### config.mk
export PLATFORM = ihp-sg13g2
export DESIGN_NAME = uart_alu_sequencer
export DESIGN_NICKNAME = d
export VERILOG_FILES = /design/src/rtl/uart_alu_sequencer.sv
export SDC_FILE = /design/constraint.sdc
export NUM_CORES = 1
export LEC_CHECK = 0
export BUFFER_PORTS_ARGS = -buffer_cell sg13g2_buf_2
export CAP_MARGIN = 5
export CORE_MARGIN = 20
export CORE_UTILIZATION = 35
export DETAILED_ROUTE_END_ITERATION = 8
export GPL_TIMING_DRIVEN = 1
export MAX_ROUTING_LAYER = Metal4
export SLEW_MARGIN = 20
export SYNTH_ARGS = -nofsm -noshare
export SYNTH_HDL_FRONTEND = slang
export SYNTH_SLANG_ARGS = --single-unit
### constraint.sdc
create_clock -name clk -period 2.2 [get_ports clk]
set_clock_uncertainty 0.1 [all_clocks]
set_input_delay 0.22 -clock clk [delete_from_list [all_inputs] [get_ports clk]]
set_output_delay 0.22 -clock clk [all_outputs]
set_load 0.1 [all_outputs]
### src/rtl/uart_alu_sequencer.sv
// Frame sequencer between a UART and a combinational ALU.
// Collects A, B, OPCODE bytes, launches the ALU result back out.
module uart_alu_sequencer #(
    parameter int LEN_DATA       = 8,
    parameter int TIMEOUT_CYCLES = 50000
) (
    input  logic                clk,
    input  logic                reset,
    input  logic                rx_done_tick,
    input  logic [LEN_DATA-1:0] rx_data_in,
    input  logic                tx_done_tick,
    input  logic [LEN_DATA-1:0] alu_data_in,
    output logic [LEN_DATA-1:0] A,
    output logic [LEN_DATA-1:0] B,
    output logic [5:0]          OPCODE,
    output logic [LEN_DATA-1:0] data_out,
    output logic                tx_start,
    output logic                busy,
    output logic                frame_error,
    output logic                timeout
);

    localparam int CNT_W =
        (TIMEOUT_CYCLES > 1) ? $clog2(TIMEOUT_CYCLES) : 1;
    localparam logic [CNT_W-1:0] CNT_MAX = CNT_W'(TIMEOUT_CYCLES - 1);

    typedef enum logic [2:0] {
        WAIT_A,
        WAIT_B,
        WAIT_OP,
        EXEC,
        SEND,
        WAIT_TX
    } state_t;

    state_t              state_q, state_d;
    logic [LEN_DATA-1:0] a_q, a_d;
    logic [LEN_DATA-1:0] b_q, b_d;
    logic [5:0]          op_q, op_d;
    logic [LEN_DATA-1:0] dout_q, dout_d;
    logic [CNT_W-1:0]    cnt_q, cnt_d;
    logic                tx_start_q, tx_start_d;
    logic                busy_q, busy_d;
    logic                ferr_q, ferr_d;
    logic                tout_q, tout_d;
    logic                op_bad;
    logic                cnt_full;

    assign op_bad   = |rx_data_in[LEN_DATA-1:6];
    assign cnt_full = (cnt_q == CNT_MAX);

    always_comb begin
        state_d    = state_q;
        a_d        = a_q;
        b_d        = b_q;
        op_d       = op_q;
        dout_d     = dout_q;
        cnt_d      = '0;
        tx_start_d = 1'b0;
        ferr_d     = 1'b0;
        tout_d     = 1'b0;
        unique case (state_q)
            WAIT_A: begin
                if (rx_done_tick) begin
                    a_d     = rx_data_in;
                    state_d = WAIT_B;
                end
            end
            WAIT_B: begin
                // A byte arriving on the last allowed cycle beats the timeout
                if (rx_done_tick) begin
                    b_d     = rx_data_in;
                    state_d = WAIT_OP;
                end else if (cnt_full) begin
                    tout_d  = 1'b1;
                    state_d = WAIT_A;
                end else begin
                    cnt_d = cnt_q + CNT_W'(1);
                end
            end
            WAIT_OP: begin
                if (rx_done_tick) begin
                    if (op_bad) begin
                        ferr_d  = 1'b1;
                        state_d = WAIT_A;
                    end else begin
                        op_d    = rx_data_in[5:0];
                        state_d = EXEC;
                    end
                end else if (cnt_full) begin
                    tout_d  = 1'b1;
                    state_d = WAIT_A;
                end else begin
                    cnt_d = cnt_q + CNT_W'(1);
                end
            end
            EXEC: begin
                dout_d  = alu_data_in;
                state_d = SEND;
            end
            SEND: begin
                tx_start_d = 1'b1;
                state_d    = WAIT_TX;
            end
            WAIT_TX: begin
                if (tx_done_tick) begin
                    state_d = WAIT_A;
                end
            end
            default: begin
                state_d = WAIT_A;
            end
        endcase
        busy_d = (state_d != WAIT_A);
    end

    always_ff @(posedge clk) begin
        if (!reset) begin
            state_q    <= WAIT_A;
            a_q        <= '0;
            b_q        <= '0;
            op_q       <= '0;
            dout_q     <= '0;
            cnt_q      <= '0;
            tx_start_q <= 1'b0;
            busy_q     <= 1'b0;
            ferr_q     <= 1'b0;
            tout_q     <= 1'b0;
        end else begin
            state_q    <= state_d;
            a_q        <= a_d;
            b_q        <= b_d;
            op_q       <= op_d;
            dout_q     <= dout_d;
            cnt_q      <= cnt_d;
            tx_start_q <= tx_start_d;
            busy_q     <= busy_d;
            ferr_q     <= ferr_d;
            tout_q     <= tout_d;
        end
    end

    assign A           = a_q;
    assign B           = b_q;
    assign OPCODE      = op_q;
    assign data_out    = dout_q;
    assign tx_start    = tx_start_q;
    assign busy        = busy_q;
    assign frame_error = ferr_q;
    assign timeout     = tout_q;

endmodule

Word-level counts from Yosys, hierarchy flattened
Index checks and enable logic that the tools add are counted.
{"block": "op_classes", "n_addsub": 1, "n_reduce_logical": 10, "muxes": 10, "eq_ne": 6, "n_bitwise": 3}
{"cell": "$pmux W3 S6", "n": 1}
{"cell": "$add A16 B1 Y16 const B", "n": 1}
{"cell": "$eq A16 B16 Y1 const B", "n": 1}
{"cell": "$mux W3", "n": 5}
{"cell": "$eq A3 B2 Y1 const B", "n": 2}
{"cell": "$eq A3 B3 Y1 const B", "n": 2}
{"cell": "$reduce_and A3 Y1", "n": 2}
{"cell": "$reduce_and A2 Y1", "n": 2}
{"cell": "$reduce_or A2 Y1", "n": 2}
{"cell": "$reduce_or A4 Y1", "n": 1}
{"cell": "$eq A3 B1 Y1 const B", "n": 1}
{"cell": "$logic_not A3 Y1", "n": 1}
{"cell": "$mux W1", "n": 3}
{"cell": "$not A1 Y1", "n": 3}
{"cell": "$reduce_bool A3 Y1", "n": 1}
{"cell": "$reduce_or A3 Y1", "n": 1}
{"cell": "$mux W2", "n": 1}
{"block": "totals", "regBits": 53, "in_bits": 20, "output_inout_bits": 34}

Longest topological paths before layout
Gate-level depths: netlist (run 1).
{"block": "depth", "depth_word": 5, "mapped_depth": 7}

Least setup slack after synthesis (run 1)
No wires, ideal clock.
{"block": "synth_path", "kind": "reg-to-reg", "from": "register cnt_q[0]", "to": "register cnt_q[11]", "period_less_slack_ns": 1.174, "t_arrival_ns": 0.952, "setup_time_ns": 0.121, "stages_incl_launch_ff": 8, "t_required_ns": 1.979, "path_buffers": 2, "slack_ns": 1.026, "cell_sequence": "dfrbpq_1 and3_1 buf_4 and4_1 buf_4 nand4_1 xor2_1 nor2_1"}
{"block": "synth_via", "elab_chain_len": 2, "word_cells_on_any_way": 3, "cone_classes": "1 x add/sub; 1 x eq/ne; 1 x reduce/logical"}
{"element": "start, declared", "line": "41", "text": "logic [CNT_W-1:0] cnt_q, cnt_d;"}
{"element": "start signal, assigned", "line": "135", "text": "cnt_q <= cnt_d;"}
{"element": "parallel branches: the longest is 2 deep, another holds $add A16 B1 Y16"}
Several ways; the timed one is not identified.
A chain may end at the register's enable or synchronous reset.

Final worst setup path (run 1)
{"block": "layout_path", "from": "register state_q[1]", "to": "register b_q[3] (netlist: B[3])"}
{"block": "layout_via", "elab_chain_len": 2}
{"element": "start, declared", "line": "36", "text": "state_t state_q, state_d;"}
{"element": "start signal, assigned", "line": "130", "text": "state_q <= state_d;"}
{"element": "$eq A3 B1 Y1", "line": "62", "text": "unique case (state_q)"}
{"element": "$reduce_and A2 Y1 (no line)"}
{"element": "end signal, assigned", "line": "121", "text": "b_q <= '0;"}
{"element": "end signal, assigned", "line": "132", "text": "b_q <= b_d;"}
{"element": "end, declared", "line": "38", "text": "logic [LEN_DATA-1:0] b_q, b_d;"}
Every way passes these cells.

==> flow_summary.toml, run 1 <==
[clocking]
post_cts_resized = 0
ctsHtreeMaxLevel = 3
cts_sinks = 53
cts_buffers = 9
insertion_delay_ps = 230
cts_tree = "built"
clock_path_buffers = 2
cts_setup_buffers = 0
cts-hold-fix-buffers = 0
clkTransAtPathRegs_ps = 50
root_buffer = "buf_4"

[hold_path]
hp-start = "alu_data_in[6]"
min_path_cells = 3
hold_class = "input port to flop"
hold_end = "data_out[6]"

[drt]
drt_wl_total_mm = 7.61
vias_per_cell = 5.08
first_pass_iters = 4
wire_per_inst_um = 21.6
vias = 1792
drc = 0
drt_iter0_drc = 60
ant_nets = 0

[synth]
synth_cell_type_count = 30
syn_area_per_cell_sq_um = 19.2
syn-instance-count = 233
yosys_warnings = 1
netlist_area_sq_um = 4470
synth_top_cell_area_share_pct = 58.1
synth-seq-cells = 53
netlist_top_cells_area = "dfrbpq_1 (58%), nand3_1 (5.1%), mux2_1 (4.9%)"
seq_area_frac_synth_pct = 58.1
yosys.area.top_type = "dfrbpq_1"

[worst_setup_path]
cpMostUsedCell = "buf_1"
cp.arrival_ps = 1500
r2r-start = "state_q[1]"
crit_type = "flop to flop"
r2r_end = "B[3]"
critical_path_peak_fanout = 8
r2r_setup_slack_ps = 720
setup.worst_path.start_class = "flop"
max_stage_delay_ps = 300
cp.required_ps = 2220
endpoint_kind = "flop"
cp_slowest_cell = "nor2b_1"
r2r_cells = 6
cp_cell_sequence = "buf_1 -> nor2b_1 -> nand2_2 -> buf_1 -> mux2_1 -> and2_1"

[final_layout]
diodes = 0
layout.nets = 372
area_growth_pct = 20.9
nFillCells = 769
drive_gt1_share_pct = 19.3

[global_route]
grt_pass1_wl_mm = 12.1
grt_pass1_vias = 1941
grtUsageTotal_pct = 6.40
globalRoute.totalOverflow = 0
grt_max_degree = 9
antenna_found_initial = 0

[sta]
rsz0062_at_grt = "no"
drv_fanout = 0
worstMarginPinSlew_ps = 389
max_freq_mhz = 677
finalSetupViolCount = 0
tns_ps = 0
fin_crit_ps = 1480
finalCritPeriodShare_pct = 67.2
finalMaxSlewViolations = 0
hold_viol_final = 0
slew_headroom_pct = 84.5

[placed_design]
io_buffers = 53
detailed_place_hpwl_mm = 6.08
globalplace.congestion = 0.627

[run]
max-cap-violations = 0

[die]
initial_core_util_pct = 36.3
die_area_sq_um = 23400
core-area_sq_um = 12300
taps = 0
die_w_um = 153
row_count = 29
ioPinCount = 54
die_h_um = 153

[pwr]
p_total_mw = 1.87
ir_drop_mv = 2.36
power_density_nw_per_um2 = 346
p_leak_nw = 450

[outcome]
status = "finished, final reports clean"
-- power breakdown --
part           internal, mW  switching, mW
Clock                 0.155          0.198
Sequential             1.33        0.00898
Combinational        0.0449          0.132
Total                  1.53          0.339
-- flip-flops by register name, indices dropped and copies added (netlist names) --
name,cells
busy,1
state_q,3
B,8
frame_error,1
OPCODE,6
data_out,8
cnt_q,16
tx_start,1
A,8
timeout,1
-- routing by layer --
layer	wire, um	global-route usage [%]
Metal2	4390	12.1
Metal3	3130	6.94
Metal4	85	0
Metal5	0	-
-- worst max path at each step --
stage                 startpoint   endpoint  depth (start not counted)
finish                state_q[1]       B[3]                          6
global route            cnt_q[8]   cnt_q[5]                          6
CTS                   state_q[1]       B[3]                          6
detailed placement  rx_done_tick       B[3]                          6
global placement    rx_done_tick       B[3]                          6
floorplan               cnt_q[0]  cnt_q[11]                          7
-- synth_stat cells, drive strengths merged --
library cell,count
buf,13
dfrbpq,53
and3,1
nand4,5
a21o,1
nand2b,2
a21oi,22
a221oi,1
xnor2,5
and2,18
nor2b,2
tiehi,1
nor2,25
nor4,2
xor2,11
nand2,26
or4,1
mux2,12
nand3,25
and4,3
inv,3
nor3,1
-- cell type report --
type	instances	area [sq um]	share of cell area (%)
Clock inverter	3	16.3	0.303
Multi-Input combinational cell	163	1650	30.7
Tie cell	53	385	7.13
Sequential cell	53	2600	48.1
Clock buffer	9	131	2.42
Timing Repair Buffer	69	597	11.1
Inverter	3	18.1	0.336
-- critical path: cells and delay by family (launching register included) --
family	cells	cell delay, ps
simple gates	3	590
mux	1	160
buf+inv	2	320
flops	1	190
-- cells by family after synthesis --
logic type | after synthesis | share of synthesized area, %
XOR/XNOR | 16 | 5.20
other | 1 | 0.163
AO/OA/AOI/OAI | 24 | 5.08
multiplexers | 12 | 4.88
AND/OR/NAND/NOR | 111 | 21.9
buffers and inverters | 16 | 4.63
flip-flops | 53 | 58.1
-- metrics by stage --
| stage | area (sq um) | worst slack, ps | utilization [%] | hold slack [ps] | std cells |
|---|---|---|---|---|---|
| after global routing | 5400 | 577 | 43.8 | 36.1 | 353 |
| after global placement | 5250 | 721 | 42.6 | 184 | 341 |
| after detailed placement | 5250 | 726 | 42.6 | 191 | 341 |
| after floorplan | 4840 | 1030 | - | 165 | 285 |
| after CTS | 5400 | 713 | 43.8 | 46.7 | 353 |
| final | 5400 | 723 | 43.8 | 57.7 | 353 |
-- cell usage in the layout, fill, tap and decap left out, types with 3 or more instances in the layout --
| cell type | n |
|---|---|
| nand4_1 | 5 |
| dfrbpq_1 | 53 |
| buf_2 | 53 |
| nand2_1 | 25 |
| tiehi | 53 |
| xor2_1 | 11 |
| nand3_1 | 25 |
| and2_1 | 17 |
| and4_1 | 3 |
| xnor2_1 | 5 |
| buf_1 | 16 |
| a21oi_1 | 22 |
| nor2_1 | 25 |
| buf_4 | 9 |
| inv_1 | 5 |
| mux2_1 | 12 |
No activity file was read; power rests on OpenSTA's default activity.
==> inputs of run 2 (changes only) <==
--- a/config.mk
+++ b/config.mk
@@ -5,6 +5,7 @@
 export SDC_FILE = /design/constraint.sdc
 export NUM_CORES = 1
 export LEC_CHECK = 0
+export ABC_AREA = 1
 export BUFFER_PORTS_ARGS = -buffer_cell sg13g2_buf_2
 export CAP_MARGIN = 5
 export CORE_MARGIN = 20
==> constraint.sdc (replaced) <==
create_clock -name clk -period 1.3 [get_ports clk]
set_clock_uncertainty 0.1 [all_clocks]
set_input_delay 0.13 -clock clk [delete_from_list [all_inputs] [get_ports clk]]
set_output_delay 0.13 -clock clk [all_outputs]
set_load 0.1 [all_outputs]
==> run 2 against run 1 <==
Worst hold slack better by 4.3 ps. Power up 79%. Fmax up 8.0%. Core utilization up 5.7 points. The flow now finishes with violations (setup timing).
==> flow_summary.toml, run 2 <==
[outcome]
status = "finished, violations left"
violations = "setup timing"

[final_layout]
area_growth_pct = 36.9
stdcell_count = 406
largest_reg_flops = 16
seqCellArea_sq_um = 2600
drive_gt1_share_pct = 22.2
top_register = "cnt_q"
nFillCells = 670
final_common_cell = "buf_2"
stdcell_area_sq_um = 5720
diodes = 0
multiInputGateArea_sq_um = 1280
final_cell_mix = "buf_2 (60), tiehi (53), dfrbpq_1 (50), inv_1 (47), a21oi_1 (32)"
layout.nets = 421

[global_route]
grt_max_degree = 9
grtUsageTotal_pct = 7.09
grt_pass1_wl_mm = 12.7
grt_pass1_vias = 2142
globalRoute.totalOverflow = 0
antenna_found_initial = 0

[synth]
ys_top_cells_by_count = "dfrbpq_1 (53), inv_1 (46), a21oi_1 (32), o21ai_1 (31), nor2_1 (22)"
seq_area_frac_synth_pct = 62.2
yosys_warnings = 1
syn-instance-count = 249
synth_top_cell_area_share_pct = 62.2
netlist_area_sq_um = 4170
netlist_top_cells_area = "dfrbpq_1 (62%), a21oi_1 (7.0%), o21ai_1 (6.7%)"
yosysMostFrequentCell = "dfrbpq_1"
yosys.area.top_type = "dfrbpq_1"
synth_cell_type_count = 20
synth-seq-cells = 53
yosys_most_used_dff = "dfrbpq_1"
syn_area_per_cell_sq_um = 16.8

[sta]
slew_headroom_pct = 91.0
tns_ps = -126
fin_crit_ps = 1370
rsz0062_at_grt = "yes"
worstMarginPinSlew_ps = 225
hold_viol_final = 0
finalSetupViolCount = 3
finalCritPeriodShare_pct = 105
finalMaxSlewViolations = 0
drv_fanout = 0
timing.final.ws_setup_ps = -68.2
max_freq_mhz = 731

[worst_setup_path]
r2r_cells = 10
setup.worst_path.start_class = "flop"
critPathTopFamily = "simple AND/OR/NAND/NOR gates"
cp.arrival_ps = 1370
cpMostUsedCell = "nor3_2"
r2r_setup_slack_ps = -70
endpoint_kind = "flop"
crit_buf_inv = 2
r2r_end = "cnt_q[13]"
crit_type = "flop to flop"
max_stage_delay_ps = 200
cp_cell_sequence = "nand2_2 -> nor3_2 -> nand4_1 -> nor3_2 -> nand3_1 -> buf_1 -> buf_2 -> nor2_2 -> nor2_1 -> nor3_1"
cp.required_ps = 1300
r2r-start = "cnt_q[1]"
critical_path_peak_fanout = 3
critPathLaunch = "cnt_q[1]"
cp_slowest_cell = "dfrbpq_2"

[pwr]
ir_drop_mv = 6.33
p_leak_nw = 391
power_density_nw_per_um2 = 585

[hold_path]
min_path_cells = 4
hold_end = "state_q[2]"
hp-start = "tx_done_tick"
hold_class = "input port to flop"

[drt]
metal4_length_um = 130
ant_nets = 0
drt_iter0_drc = 62
metal2Wirelength_mm = 4.53
drt_wl_total_mm = 8.04
drc = 0
metal3_length_mm = 3.37
first_pass_iters = 4
vias = 1974
vias_per_cell = 4.86
wire_per_inst_um = 19.8

[die]
die_w_um = 149
die_h_um = 149
row_count = 28
initial_core_util_pct = 36.2
core-area_sq_um = 11500
ioPinCount = 54
taps = 0
die_area_sq_um = 22300

[run]
max-cap-violations = 0

[placed_design]
globalplace.congestion = 0.642
place_area_sq_um = 5160
dpl.cell_count = 369
io_buffers = 53
detailed_place_hpwl_mm = 6.15
dp_slack_ps = -23.5

[clocking]
clock_path_buffers = 2
root_buffer = "buf_4"
ctsHtreeMaxLevel = 3
cts_buffers = 9
cts_sinks = 53
cts_tree = "built"
clkTransAtPathRegs_ps = 50
insertion_delay_ps = 240
==> run 2: changes by cell type in the layout (fill, tap and decap cells not counted), sizes merged, moves of 5 or more <==
cell,previous run,this run
inv,6,49
o21ai,0,31
nor3,1,24
nand3,25,5
and2,18,1
buf,78,95
dlygate4sd3,0,17
nand2,26,13
mux2,12,0
xor2,11,0
a21oi,22,32
xnor2,5,0
==> run 2: per-stage QoR <==
| step | utilization, % | total power, mW | hold slack (ps) |
|---|---|---|---|
| after floorplan | - | 2.58 | 129 |
| after global placement | 44.8 | 2.68 | 156 |
| after detailed placement | 44.8 | 2.68 | 156 |
| after CTS | 48.9 | 3.36 | 46.8 |
| after global routing | 49.6 | 3.45 | 66.2 |
| final | 49.6 | 3.34 | 62.0 |
==> run 2: area by class of cell <==
| type | instances | area share [%] |
|---|---|---|
| clock buffers | 13 | 2.79 |
| clock inverters | 3 | 0.286 |
| inverters | 46 | 4.44 |
| multi-input cells | 139 | 22.5 |
| flip-flops and latches | 53 | 45.5 |
| tie cells | 53 | 6.73 |
| repair buffers | 99 | 17.7 |
==> run 2: routing by layer <==
layer	GRT usage, %	part of all wire, %	vias up
Metal4	0	1.6	0
Metal1	-	-	1111
Metal2	13.2	56	835
Metal5	-	0	-
Metal3	7.85	42	28
==> run 2: kinds of logic (layout without fill, tap and decap cells) <==
kind of cell           after synthesis  in the layout  share of synthesized area, %
DFF                                 53             53                          62.2
buffers and inverters               56            161                          7.74
other                                1             53                         0.174
and+or+nand+nor                     76             76                          16.2
AOI/OAI and AO/OA                   63             63                          13.7
==> run 2: how the worst max path moves through the flow <==
| stage | end | cells after the start |
|---|---|---|
| 2_1_floorplan | cnt_q[15] | 9 |
| 3_3_place_gp | OPCODE[1] | 7 |
| 3_5_place_dp | cnt_q[15] | 9 |
| 4_1_cts | cnt_q[15] | 9 |
| 5_1_grt | cnt_q[13] | 10 |
| 6_report | cnt_q[13] | 10 |
==> run 2: power by group <==
group	switching [mW]	internal [mW]
combinational	0.289	0.111
clock	0.358	0.297
sequential	0.0187	2.27
==> run 2: repair_timing <==
action / CTS / global route
endpoints found under the hold margin: 21 / 0
resized for setup: 3 / 14
hold buffers: 17 / 0
endpoints found under the setup margin: 11 / 25
setup buffers: 1 / 3
pin swaps: 0 / 3
==> run 2: tightest hold or removal path: cells and delay by family <==
| kind | cells | cell delay [ps] |
|---|---|---|
| AOI/OAI and AO/OA | 1 | 60 |
| buffers and inverters | 1 | 50 |
| and+or+nand+nor | 2 | 120 |
==> inputs of run 3 (changes only) <==
==> constraint.sdc (replaced) <==
create_clock -name clk -period 1.3 [get_ports clk]
set_clock_uncertainty 0.1 [all_clocks]
set_input_delay 0.195 -clock clk [delete_from_list [all_inputs] [get_ports clk]]
set_output_delay 0.195 -clock clk [all_outputs]
set_load 0.1 [all_outputs]
==> run 3 against run 2 <==
The run still ends with setup timing unresolved. Via count down 2.6%. Clock-buffer cell count down 4. Critical path depth down 1. Worst hold slack worse by 41 ps. Setup slack better by 34 ps. Combinational power down 6.5%. Non-clock buffer count down 9.
==> flow_summary.toml, run 3 (same netlist as run 2, synthesis figures left out) <==
[placed_design]
place_area_sq_um = 5170
dpl.cell_count = 369
globalplace.congestion = 0.641
io_buffers = 53
detailed_place_hpwl_mm = 6.03

[worst_setup_path]
setup.worst_path.end = "cnt_q[15]"
cp.arrival_ps = 1360
endpoint_kind = "flop"
r2r-start = "cnt_q[1]"
cp_cell_sequence = "nand2_2 -> nor3_2 -> nand4_1 -> nor3_2 -> nand3_1 -> nor3_2 -> nand2_2 -> nand2b_2 -> nor2b_2"
r2r_cells = 9
crit_type = "flop to flop"
r2r_end = "cnt_q[15]"
setup.worst_path.start_class = "flop"
critPathLaunch = "cnt_q[1]"
cp.required_ps = 1320
cp_slowest_cell = "dfrbpq_2"
max_stage_delay_ps = 200
r2r_setup_slack_ps = -30
cpMostUsedCell = "nor3_2"
critical_path_peak_fanout = 4

[drt]
drt_iter0_drc = 79
top_layer = "Metal4"
first_pass_iters = 4
wire_per_inst_um = 19.2
drt_wl_total_mm = 7.53
metal3_length_mm = 3.34
ant_nets = 0
drc = 0
metal4_length_um = 65
vias_per_cell = 4.89
vias = 1923
metal2Wirelength_mm = 4.13

[pwr]
intPower_mw = 2.62
p_total_mw = 3.27
ir_drop_mv = 6.64
clockPowerShare_pct = 18.5
power_density_nw_per_um2 = 593
p_leak_nw = 395
seq_power_share_pct = 70.1
p_sw_share_pct = 19.7
combPwrFrac_pct = 11.4
p_sw_uw = 642

[run]
max-cap-violations = 0

[final_layout]
drive_gt1_share_pct = 23.2
top_register = "cnt_q"
diodes = 0
stdcell_count = 393
stdcell_area_sq_um = 5510
layout.nets = 412
largest_reg_flops = 16
final_cell_mix = "buf_2 (59), tiehi (53), dfrbpq_1 (50), inv_1 (49), a21oi_1 (32)"
final_common_cell = "buf_2"
area_growth_pct = 32.1

[sta]
drv_fanout = 0
timing.final.ws_setup_ps = -33.8
finalMaxSlewViolations = 0
whs_ps = 21.4
max_freq_mhz = 750
hold_viol_final = 0
finalSetupViolCount = 1
rsz0062_at_grt = "yes"
slew_headroom_pct = 91.0
finalCritPeriodShare_pct = 103
fin_crit_ps = 1330
tns_ps = -33.8
worstMarginPinSlew_ps = 225

[clocking]
cts_sinks = 53
root_buffer = "buf_4"
ctsHtreeMaxLevel = 3
clkTransAtPathRegs_ps = 50
insertion_delay_ps = 230
cts_buffers = 9
cts_tree = "built"
clock_path_buffers = 2

[die]
core-area_sq_um = 11500
initial_core_util_pct = 36.2
die_area_sq_um = 22300
die_h_um = 149
ioPinCount = 54
row_count = 28
taps = 0
die_w_um = 149

[global_route]
grtUsageTotal_pct = 6.59
grt_pass1_vias = 2000
antenna_found_initial = 0
globalRoute.totalOverflow = 0
grt_pass1_wl_mm = 11.7
grt_max_degree = 9

[outcome]
status = "finished, violations left"
violations = "setup timing"

[hold_path]
hold_class = "input port to flop"
[run 3: worst min-delay path by stage]
stage	start	to	cells past startpoint
after floorplan	cnt_q[0]	cnt_q[0]	1
after global placement	cnt_q[0]	cnt_q[0]	1
after detailed placement	cnt_q[0]	cnt_q[0]	1
after CTS	alu_data_in[7]	data_out[7]	3
after global routing	alu_data_in[3]	data_out[3]	3
final	alu_data_in[2]	data_out[2]	3
[run 3: area by class of cell]
| class | count | area [sq um] |
|---|---|---|
| Multi-Input combinational cell | 139 | 1300 |
| Tie cell | 53 | 385 |
| Timing Repair Buffer | 90 | 835 |
| Inverter | 46 | 250 |
| Fill cell | 709 | 6020 |
| Clock buffer | 9 | 131 |
| Sequential cell | 53 | 2600 |
| Clock inverter | 3 | 16.3 |
[run 3: per-stage QoR]
step	worst slack (ps)	util, %
final	-33.8	47.8
after detailed placement	-23.8	44.8
after floorplan	-68.0	-
after global routing	-141	47.8
after CTS	-40.6	46.3
after global placement	15.0	44.8
[run 3: worst max-delay path, delay by kind of cell (launching register included)]
kind	cells	cell delay [ps]
flops	1	200
simple gates	9	930
[run 3: power by group through the flow]
stage,Clock [mW],Sequential (mW),Combinational [mW]
floorplan,0,2.49,0.0917
global placement,0,2.32,0.360
detailed placement,0,2.32,0.363
CTS,0.629,2.29,0.365
global route,0.684,2.29,0.401
finish,0.604,2.29,0.374
[run 3: what timing repair did]
action | 4_1_cts | 5_1_grt
setup buffers | 1 | 8
setup endpoints to repair | 10 | 19
gates resized for setup | 3 | 15
pin swaps | 0 | 4
gates cloned | 0 | 0
endpoints found under the hold margin | 0 | 3
hold buffers | 0 | 3
[run 3: layer usage]
| layer | GRT usage, % | vias to the layer above |
|---|---|---|
| Metal3 | 8.05 | 12 |
| Metal4 | 0 | 0 |
| Metal5 | - | - |
| Metal2 | 11.2 | 827 |
| Metal1 | - | 1084 |
